`config.mk`:
```
export PLATFORM = asap7
export DESIGN_NAME = spi_initiator
export DESIGN_NICKNAME = d
export VERILOG_FILES = /design/src/rtl/spi_pkg.sv /design/src/rtl/spi_half_period_timer.sv /design/src/rtl/spi_initiator.sv
export SDC_FILE = /design/constraint.sdc
export NUM_CORES = 1
export LEC_CHECK = 0
export BUFFER_PORTS_ARGS = -buffer_cell BUFx4_ASAP7_75t_R
export CAP_MARGIN = 20
export CORE_ASPECT_RATIO = 0.8
export CORE_UTILIZATION = 58
export CORNER = BC
export DETAILED_ROUTE_END_ITERATION = 10
export PLACE_DENSITY = 0.81
export SYNTH_ARGS = -nofsm -noshare
export SYNTH_HDL_FRONTEND = slang
export SYNTH_SLANG_ARGS = --single-unit
```
`constraint.sdc`:
```
# times in ps, capacitances in fF
create_clock -name clk -period 230 [get_ports clk]
set_input_delay 0 -clock clk [delete_from_list [all_inputs] [get_ports clk]]
set_output_delay 0 -clock clk [all_outputs]
set_load 1 [all_outputs]
```
`src/rtl/spi_pkg.sv`:
```
// Shared definitions for the SPI initiator.
//   SPI_BITS     : bits per SPI byte
//   spi_state_e  : initiator FSM states
//   spi_timed    : 1 for states whose duration is set by the half-period timer
package spi_pkg;

  localparam int SPI_BITS = 8;

  typedef enum logic [2:0] {
    IDLE,
    LEAD,
    SCLK_HI,
    SCLK_LO,
    HOLD,
    TRAIL
  } spi_state_e;

  // IDLE and HOLD wait on the host; every other state lasts one half-period.
  function automatic logic spi_timed(spi_state_e s);
    return (s != IDLE) && (s != HOLD);
  endfunction

endpackage

```
`src/rtl/spi_half_period_timer.sv`:
```
// Half-period timer for the SPI initiator.
// Ports:
//   clk      : system clock
//   reset_n  : asynchronous active-low reset
//   load_i   : restart a half-period of CLK_DIV cycles (wins over count_i)
//   count_i  : decrement enable; low while the FSM waits on the host
//   expire_o : high in the last cycle of the half-period, so the FSM
//              changes phase on the edge that ends it
module spi_half_period_timer #(
  parameter int CLK_DIV = 4
) (
  input  logic clk,
  input  logic reset_n,
  input  logic load_i,
  input  logic count_i,
  output logic expire_o
);

  localparam int CNT_W = $clog2(CLK_DIV + 1);
  localparam logic [CNT_W-1:0] LOAD_VAL = CNT_W'(CLK_DIV);
  localparam logic [CNT_W-1:0] ONE      = CNT_W'(1);

  logic [CNT_W-1:0] cnt_q;
  logic [CNT_W-1:0] cnt_d;

  // The counter parks at zero once a half-period runs out without a reload,
  // so expire_o cannot fire again until the FSM asks for a new phase.
  always_comb begin
    cnt_d = cnt_q;
    if (load_i) begin
      cnt_d = LOAD_VAL;
    end else if (count_i && (cnt_q != '0)) begin
      cnt_d = cnt_q - ONE;
    end
  end

  always_ff @(posedge clk or negedge reset_n) begin
    if (!reset_n) begin
      cnt_q <= '0;
    end else begin
      cnt_q <= cnt_d;
    end
  end

  assign expire_o = count_i && (cnt_q == ONE);

endmodule

```
`src/rtl/spi_initiator.sv`:
```
// SPI initiator, mode 0 (CPOL=0, CPHA=0), MSB first, one byte per accept.
// Consecutive bytes can share one chip-select window through HOLD.
// Ports:
//   clk, reset_n     : system clock, asynchronous active-low reset
//   start, tx_byte,
//   last             : byte request, taken when start & ready; last=1 deselects
//                      the target after this byte
//   release_i        : in HOLD, end the transaction without another byte
//                      (release is a reserved word in SystemVerilog)
//   ready, busy      : ready in IDLE/HOLD; busy whenever not IDLE
//   rx_byte, rx_valid: received byte and its one-cycle strobe
//   spi_cs_n, spi_sclk, spi_tx, spi_rx : SPI pins
module spi_initiator
  import spi_pkg::*;
#(
  parameter int CLK_DIV = 4
) (
  input  logic                clk,
  input  logic                reset_n,
  input  logic                start,
  input  logic [SPI_BITS-1:0] tx_byte,
  input  logic                last,
  input  logic                release_i,
  output logic                ready,
  output logic                busy,
  output logic [SPI_BITS-1:0] rx_byte,
  output logic                rx_valid,
  output logic                spi_cs_n,
  output logic                spi_sclk,
  output logic                spi_tx,
  input  logic                spi_rx
);

  localparam int BIT_CNT_W = $clog2(SPI_BITS + 1);
  localparam logic [BIT_CNT_W-1:0] BITS_DONE = BIT_CNT_W'(SPI_BITS);
  localparam logic [BIT_CNT_W-1:0] BIT_ONE   = BIT_CNT_W'(1);

  spi_state_e            state_q, state_d;
  logic [BIT_CNT_W-1:0]  bit_cnt_q, bit_cnt_d;
  logic [SPI_BITS-1:0]   tx_sr_q, tx_sr_d;
  logic [SPI_BITS-1:0]   rx_sr_q, rx_sr_d;
  logic [SPI_BITS-1:0]   rx_byte_q, rx_byte_d;
  logic                  last_q, last_d;
  logic                  rx_valid_q, rx_valid_d;
  logic                  cs_n_q, cs_n_d;
  logic                  sclk_q, sclk_d;
  logic                  tx_q, tx_d;

  logic                  accept;
  logic                  tmr_load;
  logic                  tmr_expire;

  spi_half_period_timer #(
    .CLK_DIV (CLK_DIV)
  ) u_timer (
    .clk      (clk),
    .reset_n  (reset_n),
    .load_i   (tmr_load),
    .count_i  (spi_timed(state_q)),
    .expire_o (tmr_expire)
  );

  assign ready  = (state_q == IDLE) || (state_q == HOLD);
  assign busy   = (state_q != IDLE);
  assign accept = start && ready;

  always_comb begin
    state_d    = state_q;
    bit_cnt_d  = bit_cnt_q;
    tx_sr_d    = tx_sr_q;
    rx_sr_d    = rx_sr_q;
    rx_byte_d  = rx_byte_q;
    last_d     = last_q;
    rx_valid_d = 1'b0;
    cs_n_d     = cs_n_q;
    sclk_d     = sclk_q;
    tx_d       = tx_q;
    tmr_load   = 1'b0;

    unique case (state_q)
      IDLE, HOLD: begin
        // start beats release when both arrive in HOLD.
        if (accept) begin
          tx_d      = tx_byte[SPI_BITS-1];
          tx_sr_d   = {tx_byte[SPI_BITS-2:0], 1'b0};
          last_d    = last;
          bit_cnt_d = '0;
          cs_n_d    = 1'b0;
          tmr_load  = 1'b1;
          state_d   = LEAD;
        end else if ((state_q == HOLD) && release_i) begin
          cs_n_d   = 1'b1;
          tx_d     = 1'b0;
          tmr_load = 1'b1;
          state_d  = TRAIL;
        end
      end

      LEAD, SCLK_LO: begin
        if (tmr_expire) begin
          sclk_d    = 1'b1;
          rx_sr_d   = {rx_sr_q[SPI_BITS-2:0], spi_rx};
          bit_cnt_d = bit_cnt_q + BIT_ONE;
          tmr_load  = 1'b1;
          state_d   = SCLK_HI;
        end
      end

      SCLK_HI: begin
        if (tmr_expire) begin
          sclk_d = 1'b0;
          if (bit_cnt_q != BITS_DONE) begin
            tx_d     = tx_sr_q[SPI_BITS-1];
            tx_sr_d  = {tx_sr_q[SPI_BITS-2:0], 1'b0};
            tmr_load = 1'b1;
            state_d  = SCLK_LO;
          end else begin
            // Byte complete. spi_tx keeps bit 0 if the select is held open.
            rx_byte_d  = rx_sr_q;
            rx_valid_d = 1'b1;
            if (last_q) begin
              cs_n_d   = 1'b1;
              tx_d     = 1'b0;
              tmr_load = 1'b1;
              state_d  = TRAIL;
            end else begin
              state_d = HOLD;
            end
          end
        end
      end

      TRAIL: begin
        if (tmr_expire) begin
          state_d = IDLE;
        end
      end

      default: begin
        state_d = IDLE;
      end
    endcase
  end

  always_ff @(posedge clk or negedge reset_n) begin
    if (!reset_n) begin
      state_q    <= IDLE;
      bit_cnt_q  <= '0;
      tx_sr_q    <= '0;
      rx_sr_q    <= '0;
      rx_byte_q  <= '0;
      last_q     <= 1'b0;
      rx_valid_q <= 1'b0;
      cs_n_q     <= 1'b1;
      sclk_q     <= 1'b0;
      tx_q       <= 1'b0;
    end else begin
      state_q    <= state_d;
      bit_cnt_q  <= bit_cnt_d;
      tx_sr_q    <= tx_sr_d;
      rx_sr_q    <= rx_sr_d;
      rx_byte_q  <= rx_byte_d;
      last_q     <= last_d;
      rx_valid_q <= rx_valid_d;
      cs_n_q     <= cs_n_d;
      sclk_q     <= sclk_d;
      tx_q       <= tx_d;
    end
  end

  // Pins come straight from flops.
  assign spi_cs_n = cs_n_q;
  assign spi_sclk = sclk_q;
  assign spi_tx   = tx_q;
  assign rx_byte  = rx_byte_q;
  assign rx_valid = rx_valid_q;

endmodule
```
[Yosys cells after proc, flatten, opt, wreduce, memory -nomap -nowiden]
Index checks and enable logic that the tools add are counted.
Storage, ports and cells
  bits in registers: 39
  bits in latches: 0
  memory bits (writable): 0
  memory bits (read-only): 0
  output and inout bits: 14
  word-level logic and storage cells: 97
  memories: 0
Cells by class
  add/subtract/negate cells: 2
  $mul: 0
  div/mod/pow operators: 0
  magnitude comparators: 0
  eq/ne operators: 17
  shift-type cells: 0
  muxes and demuxes: 42
  bitwise logic cells: 1
  reductions and logical operators: 24
Operators with widths (number)
  $mux 3: 8
  $mux 8: 3
  $mux 1: 22
  $pmux 8 s2: 1
  $ne 2x2->1 const B: 7
  $pmux 3 s4: 1
  $reduce_and 4->1: 3
  $ne 3x3->1 const B: 3
  $reduce_and 3->1: 3
  $mux 4: 2
  $pmux 4 s2: 1
  $reduce_bool 2->1: 4
  $eq 3x1->1 const B: 2
  $eq 3x2->1 const B: 2
  $eq 3x3->1 const B: 2
  $pmux 1 s2: 3
  $reduce_bool 3->1: 2
  $logic_and 1x1->1: 5
  $reduce_and 5->1: 1
  $add 4x1->4 const B: 1
  $ne 4x4->1 const B: 1
  $reduce_and 2->1: 2
  $reduce_or 2->1: 2
  $logic_not 3->1: 1
  4 further kinds: 4

[Logic depth before layout (Yosys ltp)]
Gate-level depths: netlist (run 1).
  word-level depth: 6
  mapped depth: 8
  gate-level depth less buffers: 6

[Cells and area by module]
A second synthesis (run 1) with hierarchy kept.
Unflattened totals
  cells, all modules: 194
  area, all modules: 28.635 um^2
By module, submodules not included
  spi_initiator: instances 1, cells each 177, area an instance 26.244 um^2
  spi_half_period_timer: instances 1, cells each 17, area an instance 2.391 um^2

[Worst setup path before layout (run 1)]
No wires, ideal clock.
  path type: reg-to-reg
  start: register u_timer.cnt_q[1]
  end: register bit_cnt_q[2]
  setup time: 14.8 ps
  arrival: 165.6 ps
  data required time: 215.2 ps
  path slack: 49.6 ps
  cell stages (with the launch flop): 7
  path buffers: 1
  period minus slack after synthesis: 180.4 ps
  cells stage by stage: DFFASRHQNx1 NAND2x1 OR4x1 BUFx2 OR3x1 NAND2x1 AND3x1
Between the ends
  cells in the longest elaborated chain, start to end: 4
Ends and longest elaborated chain
  start, declared: RTL line spi_half_period_timer.sv:23  | logic [CNT_W-1:0] cnt_q;
  start signal, assigned: RTL line spi_half_period_timer.sv:41  | cnt_q <= cnt_d;
  $eq 3x1->1: RTL line spi_half_period_timer.sv:45  | assign expire_o = count_i && (cnt_q == ONE);
  $logic_and 1x1->1: RTL line spi_half_period_timer.sv:45
  $ne 2x2->1 (no line)
  $reduce_and 3->1 (no line)
  end signal, assigned: RTL line spi_initiator.sv:159  | bit_cnt_q <= bit_cnt_d;
  end, declared: RTL line spi_initiator.sv:39  | logic [BIT_CNT_W-1:0] bit_cnt_q, bit_cnt_d;
Every way passes these cells.
A chain may end at the register's enable or synchronous reset.

[Worst setup path after layout (run 1)]
  start: register state_q[1]
  end: register tx_sr_q[5]
Between the ends
  cells in the longest elaborated chain, start to end: 5
  elaborated cells between the ends (all ways): 16
  classes of those cells: eq/ne: 6; mux: 1; reduce/logical: 9
Ends and longest elaborated chain
  start, declared: RTL line spi_initiator.sv:38  | spi_state_e state_q, state_d;
  start signal, assigned: RTL line spi_initiator.sv:158  | state_q <= state_d;
  $eq 3x3->1, or another cell as far along: RTL line spi_initiator.sv:63, spi_initiator.sv:80
  $logic_or 1x1->1 / $logic_and 1x1->1 (equally long branches): RTL line spi_initiator.sv:63, spi_pkg.sv:20
  $logic_and 1x1->1 (on tied branches): RTL line spi_initiator.sv:65, spi_half_period_timer.sv:45
  $ne 2x2->1 (no line)
  $reduce_and 4->1 (no line)
  end signal, assigned: RTL line spi_initiator.sv:160  | tx_sr_q <= tx_sr_d;
  end, declared: RTL line spi_initiator.sv:40  | logic [SPI_BITS-1:0] tx_sr_q, tx_sr_d;
Several ways; a longest one is shown, not always the timed one.

==> flow_metrics.py, run 1 <==
metrics = {
    "status": {
        "status": "complete, no violations",
    },
    "timing": {
        "hold_viol_final": 0,
        "holdWs_ps": 1.57,
        "finalCriticalPeriod_ps": 210,
        "setup_viol": 0,
        "slew_headroom_pct": 61.0,
        "tightest_slew_ps": 125,
        "tns_ps": 0,
        "max_freq_mhz": 4760,
        "rsz0062_at_grt": "no",
        "fin_worst_skew_ps": 3.80,
        "post-route-period-util_pct": 91.3,
        "finalMaxSlewViolations": 0,
    },
    "setup_path": {
        "critPathMaxStageDelay_ps": 67,
        "crit_required_ps": 255,
        "worstSetupPathType": "flop to flop",
        "cp.arrival_ps": 235,
        "cp-end-kind": "flop",
        "worstPathCellList": "NAND2x2 -> INVx6 -> NAND2x2 -> OA31x2 -> OA21x2",
        "path_delay_family": "flip-flops",
        "critPathLaunchType": "flop",
        "crit_fanout": 14,
        "cp_slowest_cell": "DFFASRHQNx1",
        "cp_num_buf_inv": 1,
        "cpMostUsedCell": "NAND2x2",
    },
    "floorplan": {
        "initial_core_util_pct": 59.3,
        "ios": 28,
        "die_y_um": 8.30,
        "rows": 23,
        "die-area_um2": 82.0,
        "die_w_um": 9.88,
        "coreArea_um2": 48.6,
    },
    "pwr": {
        "max-vdd-ir-drop_v": 0.0133,
        "internal-power_mw": 0.697,
        "powerDensity_mw_per_mm2": 31500,
        "leakage_nw": 17.9,
        "p_sw_mw": 0.429,
        "p_sw_share_pct": 38.1,
        "power_frac_clock_pct": 15.0,
        "combPwrFrac_pct": 44.1,
        "sequentialPowerShare_pct": 40.9,
    },
    "grt": {
        "grt_pass1_wl_um": 813,
        "gr-usage-all-layers_pct": 7.73,
        "grt_max_degree": 39,
        "grt_pass1_vias": 1810,
        "overflow": 0,
    },
    "final_layout": {
        "fin_util_pct": 73.7,
        "layout-drive-gt1-share_pct": 35.7,
        "multiInputGateArea_um2": 12.0,
        "area_growth_pct": 24.3,
        "fill_cells": 252,
        "fin_nets": 290,
        "seqCellArea_um2": 14.4,
        "num_antenna_cells": 0,
    },
    "clock_tree": {
        "tritoncts.num_buffers": 5,
        "clk_latency_ps": 39,
        "path_clk_slew_ps": 23,
        "cts_tree": "built",
        "root_buffer": "BUFx2",
        "clk_path_buf_depth": 2,
        "cts.sinks": 38,
        "ctsHtreeMaxLevel": 2,
    },
    "placed_design": {
        "hpwl_um": 348,
        "port_buffers": 27,
        "gp_congestion": 0.524,
    },
    "min_path": {
        "min-delay-path-class": "input port to flop",
    },
    "detailed_routing": {
        "vias": 2010,
        "dr.pass1.iters": 2,
        "totalWireLength_um": 488,
        "wl_m3_um": 231,
        "wl_m2_um": 184,
        "wl_m4_um": 53,
        "routedWlPerCell_um": 1.51,
        "drt_iter0_markers": 23,
        "routed_via_density": 6.22,
        "ant_nets": 0,
        "drc": 0,
    },
    "synth": {
        "syn_avg_cell_area_um2": 0.148,
        "ys_ff_latch": 38,
        "seq_area_frac_synth_pct": 50.0,
        "synth_cell_type_count": 29,
        "synthesis.area_um2": 28.8,
        "synth_warnings": 1,
        "syn_inst": 195,
    },
    "job": {
        "drv_cap": 0,
    },
}
-- path summary, 6_finish.rpt --
| check | startpoint | to | slack [ps] | cells after the start |
|---|---|---|---|---|
| setup / recovery | state_q[1] | tx_sr_q[5] | 20 | 5 |
| hold / removal | tx_byte[0] | tx_sr_q[1] | 2 | 5 |
| setup reg to reg | state_q[1] | tx_sr_q[5] | 20 | 5 |
| hold reg to reg | spi_tx | spi_tx | 40 | 1 |
| max in group asynchronous | reset_n | spi_cs_n | 171 | 3 |
| min in group asynchronous | reset_n | rx_byte[4] | 6 | 3 |
-- area by class of cell --
class,count,share of cell area (%)
inverter,24,3.22
sequential,38,40.2
tap,46,3.74
timing repair buffer,48,12.1
multi-input combinational,121,33.6
clock buffer,8,2.48
tie,38,4.64
-- cell usage in the layout (no fill, tap or decap), drive strengths merged --
cell type and instances:
OAI21 2, OR3 5, AND2 13, NOR3 1, NAND2 20, OA211 5
AND4 3, AO21 13, BUF 56, AO32 2, DFFASRHQN 38, OR2 2
OA21 16, NOR2 12, AOI21 11, OA31 1, TIEHI 38, AO221 2
XNOR2 1, OR4 3, AO22 1, INV 24, AND3 8
-- power groups by stage --
stage	sequential [mW]	clock (mW)	combinational (mW)
2_1_floorplan	0.426	0	0.473
3_3_place_gp	0.464	0	0.478
3_5_place_dp	0.466	0	0.484
4_1_cts	0.459	0.170	0.496
5_1_grt	0.466	0.176	0.518
6_report	0.460	0.169	0.497
-- cell usage after synthesis --
cell type,instances,area [um^2]
TIEHIx1,1,0.0437
NAND2x2,2,0.292
AO221x1,2,0.292
BUFx6f,4,0.583
OA211x2,5,0.583
INVx1,21,0.919
AND4x1,3,0.306
AOI21x1,11,1.28
OR4x1,3,0.306
AND2x2,13,1.14
DFFASRHQNx1,38,14.4
NOR3x1,1,0.160
BUFx3,2,0.175
OAI21x1,2,0.233
AO32x1,2,0.233
AO21x1,13,1.14
OA21x2,16,1.63
NOR2x1,12,1.05
OR3x1,5,0.437
XNOR2x2,1,0.160
AND3x1,8,0.700
AO22x1,1,0.131
INVx2,2,0.117
BUFx4f,1,0.117
INVx6,1,0.117
BUFx2,4,0.292
OR2x2,2,0.175
NAND2x1,18,1.57
OA31x2,1,0.219
-- per-stage QoR --
| step | cells | power [mW] | setup slack (ps) | cell area, um^2 |
|---|---|---|---|---|
| 6_report | 323 | 1.13 | 20.0 | 35.8 |
| 5_1_grt | 323 | 1.16 | 17.1 | 35.8 |
| 4_1_cts | 323 | 1.12 | 25.3 | 35.8 |
| 3_5_place_dp | 297 | 0.950 | 28.6 | 33.6 |
| 3_3_place_gp | 297 | 0.942 | 31.3 | 33.6 |
| 2_1_floorplan | 232 | 0.899 | 49.6 | 30.4 |
-- worst min-delay path: stages --
cell and delay (ps):
BUFx2 10, BUFx4 17, BUFx2 13, AOI21x1 7, AOI21x1 6
-- flip-flops by register name (all words and copies together), names as in the netlist, 3 cells and up --
| register | cells |
|---|---|
| rx_byte | 8 |
| rx_sr_q | 8 |
| state_q | 3 |
| tx_sr_q | 7 |
| u_timer.cnt_q | 3 |
| bit_cnt_q | 4 |
-- layer usage --
metal	part of all wire, %	GRT usage (%)	up-vias
M7	0	0	-
M6	0	0	0
M5	3.7	2.81	0
M4	11	2.47	20
M3	47	14.5	135
M2	38	18.3	1089
M1	-	-	766
-- what timing repair did --
| action | 4_1_cts | 5_1_grt |
|---|---|---|
| resized for setup | 0 | 0 |
| hold buffers | 18 | 0 |
| setup buffers | 0 | 0 |
| hold endpoints to repair | 53 | 0 |
-- logic make-up after synthesis --
logic type      after synthesis  share of synthesized area (%)
compound gates               53                           19.9
xor+xnor                      1                          0.557
buf+inv                      35                           8.05
flops                        38                           50.0
other cells                   1                          0.152
simple gates                 67                           21.3
(Power assumes the default switching activity.)
==> run 2, diff against run 1 <==
BUFFER_PORTS_ARGS = -buffer_cell BUFx2_ASAP7_75t_R   (was -buffer_cell BUFx4_ASAP7_75t_R)
CTS_CLUSTER_SIZE = 24   (was default)
HOLD_SLACK_MARGIN = 6.0   (was default)
==> run 2 against run 1 <==
Worst hold slack better by 6.0 ps. Global-route usage up 0.12 points. Die area unchanged. Critical path type unchanged. Largest power group unchanged.
==> flow_metrics.py, run 2 (synthesized netlist as in run 1, its figures left out) <==
metrics = {
    "setup_path": {
        "path_delay_family": "flip-flops",
        "worstSetupPathType": "flop to flop",
        "cp_slowest_cell": "DFFASRHQNx1",
        "crit_required_ps": 257,
        "critPathLaunchType": "flop",
        "cp-endpoint": "tx_sr_q[1]",
        "critPathMaxStageDelay_ps": 67,
        "crit_fanout": 14,
        "rr_startpoint": "state_q[1]",
        "startpoint": "state_q[1]",
        "r2r_end": "tx_sr_q[1]",
        "cp_num_cells": 7,
        "cp_num_buf_inv": 2,
        "reg2regPathDepth": 7,
        "cp.arrival_ps": 243,
        "cp-end-kind": "flop",
        "rrSetupSlack_ps": 13,
        "worstPathCellList": "NAND2x2 -> INVx6 -> NAND2x2 -> OA31x2 -> AOI21x1 -> BUFx2 -> AOI21x1",
    },
    "detailed_routing": {
        "drt_iter0_markers": 45,
        "totalWireLength_um": 486,
        "drc": 0,
        "dr.pass1.iters": 3,
        "ant_nets": 0,
        "wl_m4_um": 58,
        "wl_m3_um": 234,
        "wl_m2_um": 178,
        "vias": 2035,
        "routedWlPerCell_um": 1.45,
        "routed_via_density": 6.07,
    },
    "floorplan": {
        "ios": 28,
        "coreArea_um2": 48.6,
        "initial_core_util_pct": 59.3,
        "die_w_um": 9.88,
        "die-area_um2": 82.0,
        "die_y_um": 8.30,
        "rows": 23,
    },
    "timing": {
        "setup_viol": 0,
        "fin_ws_ps": 13.3,
        "fin_worst_skew_ps": 2.64,
        "hold_viol_final": 0,
        "finalMaxSlewViolations": 0,
        "tightest_slew_ps": 58.7,
        "finalCriticalPeriod_ps": 217,
        "rsz0062_at_grt": "no",
        "slew_headroom_pct": 81.7,
        "post-route-period-util_pct": 94.2,
        "tns_ps": 0,
        "max_freq_mhz": 4610,
        "holdWs_ps": 7.59,
    },
    "final_layout": {
        "layout-drive-gt1-share_pct": 38.4,
        "final_common_cell": "BUFx2",
        "fill_cells": 282,
        "fin_area_um2": 35.7,
        "fin_util_pct": 73.5,
        "finalNonFillerCells": 335,
        "fin_nets": 304,
        "final_cell_mix": "62 x BUFx2, 38 x DFFASRHQNx1, 38 x TIEHIx1, 21 x INVx1, 18 x NAND2x1",
        "area_growth_pct": 24.0,
        "num_antenna_cells": 0,
    },
    "grt": {
        "gr-usage-all-layers_pct": 7.85,
        "grt_pass1_vias": 1918,
        "grt_max_degree": 24,
        "grt_pass1_wl_um": 831,
        "overflow": 0,
    },
    "clock_tree": {
        "ctsResizeCount": 0,
        "cts_hold_buf": 30,
        "cts_tree": "built",
        "path_clk_slew_ps": 23,
        "clk_latency_ps": 37,
        "ctsHtreeMaxLevel": 2,
        "cts_setup_buffers": 0,
        "tritoncts.num_buffers": 5,
        "root_buffer": "BUFx2",
        "clk_path_buf_depth": 2,
        "cts.sinks": 38,
    },
    "job": {
        "drv_cap": 0,
    },
    "placed_design": {
        "placedCellCount": 299,
        "gp_congestion": 0.506,
        "hpwl_um": 345,
        "port_buffers": 27,
        "dpl_cell_area_um2": 33.0,
        "preCtsSetupSlack_ps": 28.4,
    },
    "pwr": {
        "powerDensity_mw_per_mm2": 30200,
        "leakage_nw": 17.3,
        "finalPower_mw": 1.08,
        "max-vdd-ir-drop_v": 0.0124,
    },
    "min_path": {
        "min-delay-path-class": "input port to flop",
    },
    "status": {
        "status": "complete, no violations",
    },
}
## run 2: worst min-delay path by stage
stage | startpoint | end | cells past startpoint | slack [ps]
final | tx_byte[0] | tx_sr_q[1] | 6 | 8
after global routing | tx_byte[0] | tx_sr_q[1] | 6 | 7
after CTS | tx_byte[0] | tx_sr_q[1] | 6 | 6
after detailed placement | reset_n | rx_sr_q[3] | 1 | 6
after global placement | reset_n | rx_sr_q[3] | 1 | 6
after floorplan | reset_n | spi_cs_n | 0 | -26
## run 2: tightest hold or removal path, cell delays in order
cell and delay [ps]:
BUFx2 10, BUFx2 12, BUFx2 13, AOI21x1 7
BUFx2 12, AOI21x1 5
## run 2: metal layers
| metal | vias up | GRT usage [%] | share of wire, % |
|---|---|---|---|
| M1 | 792 | - | - |
| M2 | 1093 | 18.1 | 37 |
| M3 | 129 | 15.2 | 48 |
| M4 | 21 | 3.01 | 12 |
| M5 | 0 | 2.33 | 3.1 |
| M6 | 0 | 0 | 0 |
| M7 | - | 0 | 0 |
## run 2: power breakdown
| part | internal [mW] | switching (mW) |
|---|---|---|
| Sequential | 0.348 | 0.104 |
| Clock | 0.0490 | 0.0745 |
| Combinational | 0.259 | 0.243 |
## run 2: final cells by class
type | instances | area, um^2 | share of cell area, %
Tap cell | 46 | 1.34 | 3.75
Tie cell | 38 | 1.66 | 4.65
Timing Repair Buffer | 62 | 4.59 | 12.9
Multi-Input combinational cell | 121 | 12.0 | 33.7
Clock buffer | 6 | 0.539 | 1.51
Sequential cell | 38 | 14.4 | 40.3
Inverter | 24 | 1.15 | 3.22
==> run 3, diff against run 2 <==
CORE_UTILIZATION = 50   (was 58)
PLACE_DENSITY = 0.72   (was 0.81)
==> run 3 against run 2 <==
Flip-flop and latch count stayed put. Clock-buffer cell count up 2. Register-to-register slack lost 4 ps. Critical path depth stayed put. Maximum frequency down 1.8%. Sequential power up 1%. Largest power group unchanged.
==> flow_metrics.py, run 3 (synthesized netlist as in run 1, its figures left out) <==
metrics = {
    "setup_path": {
        "crit_fanout": 14,
        "path_delay_family": "flip-flops",
        "cp.arrival_ps": 245,
        "worstPathCellList": "NAND2x2 -> INVx6 -> NAND2x2 -> OA31x2 -> AOI21x1 -> BUFx2 -> AOI21x1",
        "rr_startpoint": "state_q[1]",
        "cp-end-kind": "flop",
        "worstSetupPathType": "flop to flop",
        "crit_required_ps": 255,
        "cp_slowest_cell": "DFFASRHQNx1",
        "reg2regPathDepth": 7,
        "critPathMaxStageDelay_ps": 67,
        "critPathLaunchType": "flop",
        "r2r_end": "tx_sr_q[1]",
        "rrSetupSlack_ps": 9,
        "cp_num_buf_inv": 2,
    },
    "final_layout": {
        "fin_util_pct": 66.2,
        "fin_area_um2": 36.1,
        "area_growth_pct": 25.5,
        "layout-drive-gt1-share_pct": 39.0,
        "final_cell_mix": "66 x BUFx2, 38 x DFFASRHQNx1, 38 x TIEHIx1, 21 x INVx1, 18 x NAND2x1",
        "final_common_cell": "BUFx2",
        "fin_nets": 305,
        "fill_cells": 306,
        "num_antenna_cells": 0,
    },
    "detailed_routing": {
        "routed_via_density": 6.03,
        "drc": 0,
        "routedWlPerCell_um": 1.40,
        "totalWireLength_um": 476,
        "dr.pass1.iters": 2,
        "vias": 2051,
        "ant_nets": 0,
        "drt_iter0_markers": 52,
    },
    "placed_design": {
        "port_buffers": 27,
        "hpwl_um": 328,
        "gp_congestion": 0.553,
        "dpl_cell_area_um2": 32.9,
        "preCtsSetupSlack_ps": 27.3,
    },
    "timing": {
        "fin_ws_ps": 9.39,
        "holdWs_ps": 7.18,
        "finalCriticalPeriod_ps": 221,
        "tightest_slew_ps": 119,
        "setup_viol": 0,
        "max_freq_mhz": 4530,
        "tns_ps": 0,
        "fin_worst_skew_ps": 3.88,
        "slew_headroom_pct": 62.7,
        "rsz0062_at_grt": "no",
        "finalMaxSlewViolations": 0,
        "hold_viol_final": 0,
        "post-route-period-util_pct": 95.9,
    },
    "pwr": {
        "power_frac_clock_pct": 14.8,
        "max-vdd-ir-drop_v": 0.00738,
        "p_sw_share_pct": 38.3,
        "powerDensity_mw_per_mm2": 30800,
        "leakage_nw": 17.5,
        "sequentialPowerShare_pct": 41.2,
        "p_sw_mw": 0.426,
        "combPwrFrac_pct": 44.0,
        "internal-power_mw": 0.687,
    },
    "clock_tree": {
        "ctsHtreeMaxLevel": 2,
        "cts.sinks": 38,
        "clk_path_buf_depth": 2,
        "tritoncts.num_buffers": 5,
        "cts_hold_buf": 33,
        "path_clk_slew_ps": 25,
        "root_buffer": "BUFx2",
        "ctsResizeCount": 0,
        "cts_tree": "built",
        "cts_setup_buffers": 0,
        "clk_latency_ps": 38,
    },
    "min_path": {
        "whs_path_depth": 6,
        "holdPathEnd": "tx_sr_q[1]",
        "min-delay-path-class": "input port to flop",
        "min_from": "tx_byte[0]",
    },
    "floorplan": {
        "ios": 28,
        "coreArea_um2": 54.6,
        "rows": 24,
        "die-area_um2": 92.2,
        "die_y_um": 8.79,
        "die_w_um": 10.5,
        "initial_core_util_pct": 52.8,
    },
    "grt": {
        "gr-usage-all-layers_pct": 6.84,
        "overflow": 0,
        "grt_pass1_vias": 1882,
        "grt_max_degree": 38,
        "grt_pass1_wl_um": 823,
    },
    "job": {
        "drv_cap": 0,
    },
    "status": {
        "status": "complete, no violations",
    },
}
run 3: layout make-up:
cell class	count	area [um^2]	share of cell area, %
Tap cell	48	1.40	3.87
Sequential cell	38	14.4	39.9
Tie cell	38	1.66	4.60
Multi-Input combinational cell	121	12.0	33.3
Timing Repair Buffer	63	4.64	12.8
Clock buffer	8	0.846	2.34
Inverter	24	1.15	3.19
run 3: metrics by stage:
stage	cells	power (mW)
after floorplan	232	0.899
after global placement	299	0.931
after detailed placement	299	0.934
after CTS	340	1.12
after global routing	340	1.15
final	340	1.11
run 3: worst max-delay path by stage:
stage / from / end / depth (start not counted)
finish: state_q[1] / tx_sr_q[1] / 7
global route: state_q[1] / tx_sr_q[1] / 7
CTS: state_q[1] / tx_sr_q[1] / 7
detailed placement: state_q[1] / tx_sr_q[1] / 6
global placement: state_q[1] / tx_sr_q[1] / 6
floorplan: u_timer.cnt_q[1] / bit_cnt_q[2] / 6
run 3: metal layers:
| layer | vias up | global-route usage [%] | routed length [um] |
|---|---|---|---|
| M1 | 796 | - | - |
| M7 | - | 0 | 0 |
| M2 | 1131 | 16.1 | 190 |
| M6 | 0 | 0 | 0 |
| M4 | 23 | 2.46 | 40 |
| M3 | 101 | 12.5 | 225 |
| M5 | 0 | 2.69 | 20 |
run 3: power groups by stage:
stage	logic (mW)	clock network, mW	registers (mW)
4_1_cts	0.490	0.167	0.459
2_1_floorplan	0.473	0	0.426
6_report	0.490	0.164	0.458
3_3_place_gp	0.466	0	0.465
5_1_grt	0.512	0.174	0.467
3_5_place_dp	0.469	0	0.465
run 3: tightest hold or removal path, stage by stage:
cell     delay (ps)
BUFx2            10
BUFx2            12
BUFx2            13
AOI21x1           7
BUFx2            13
AOI21x1           5
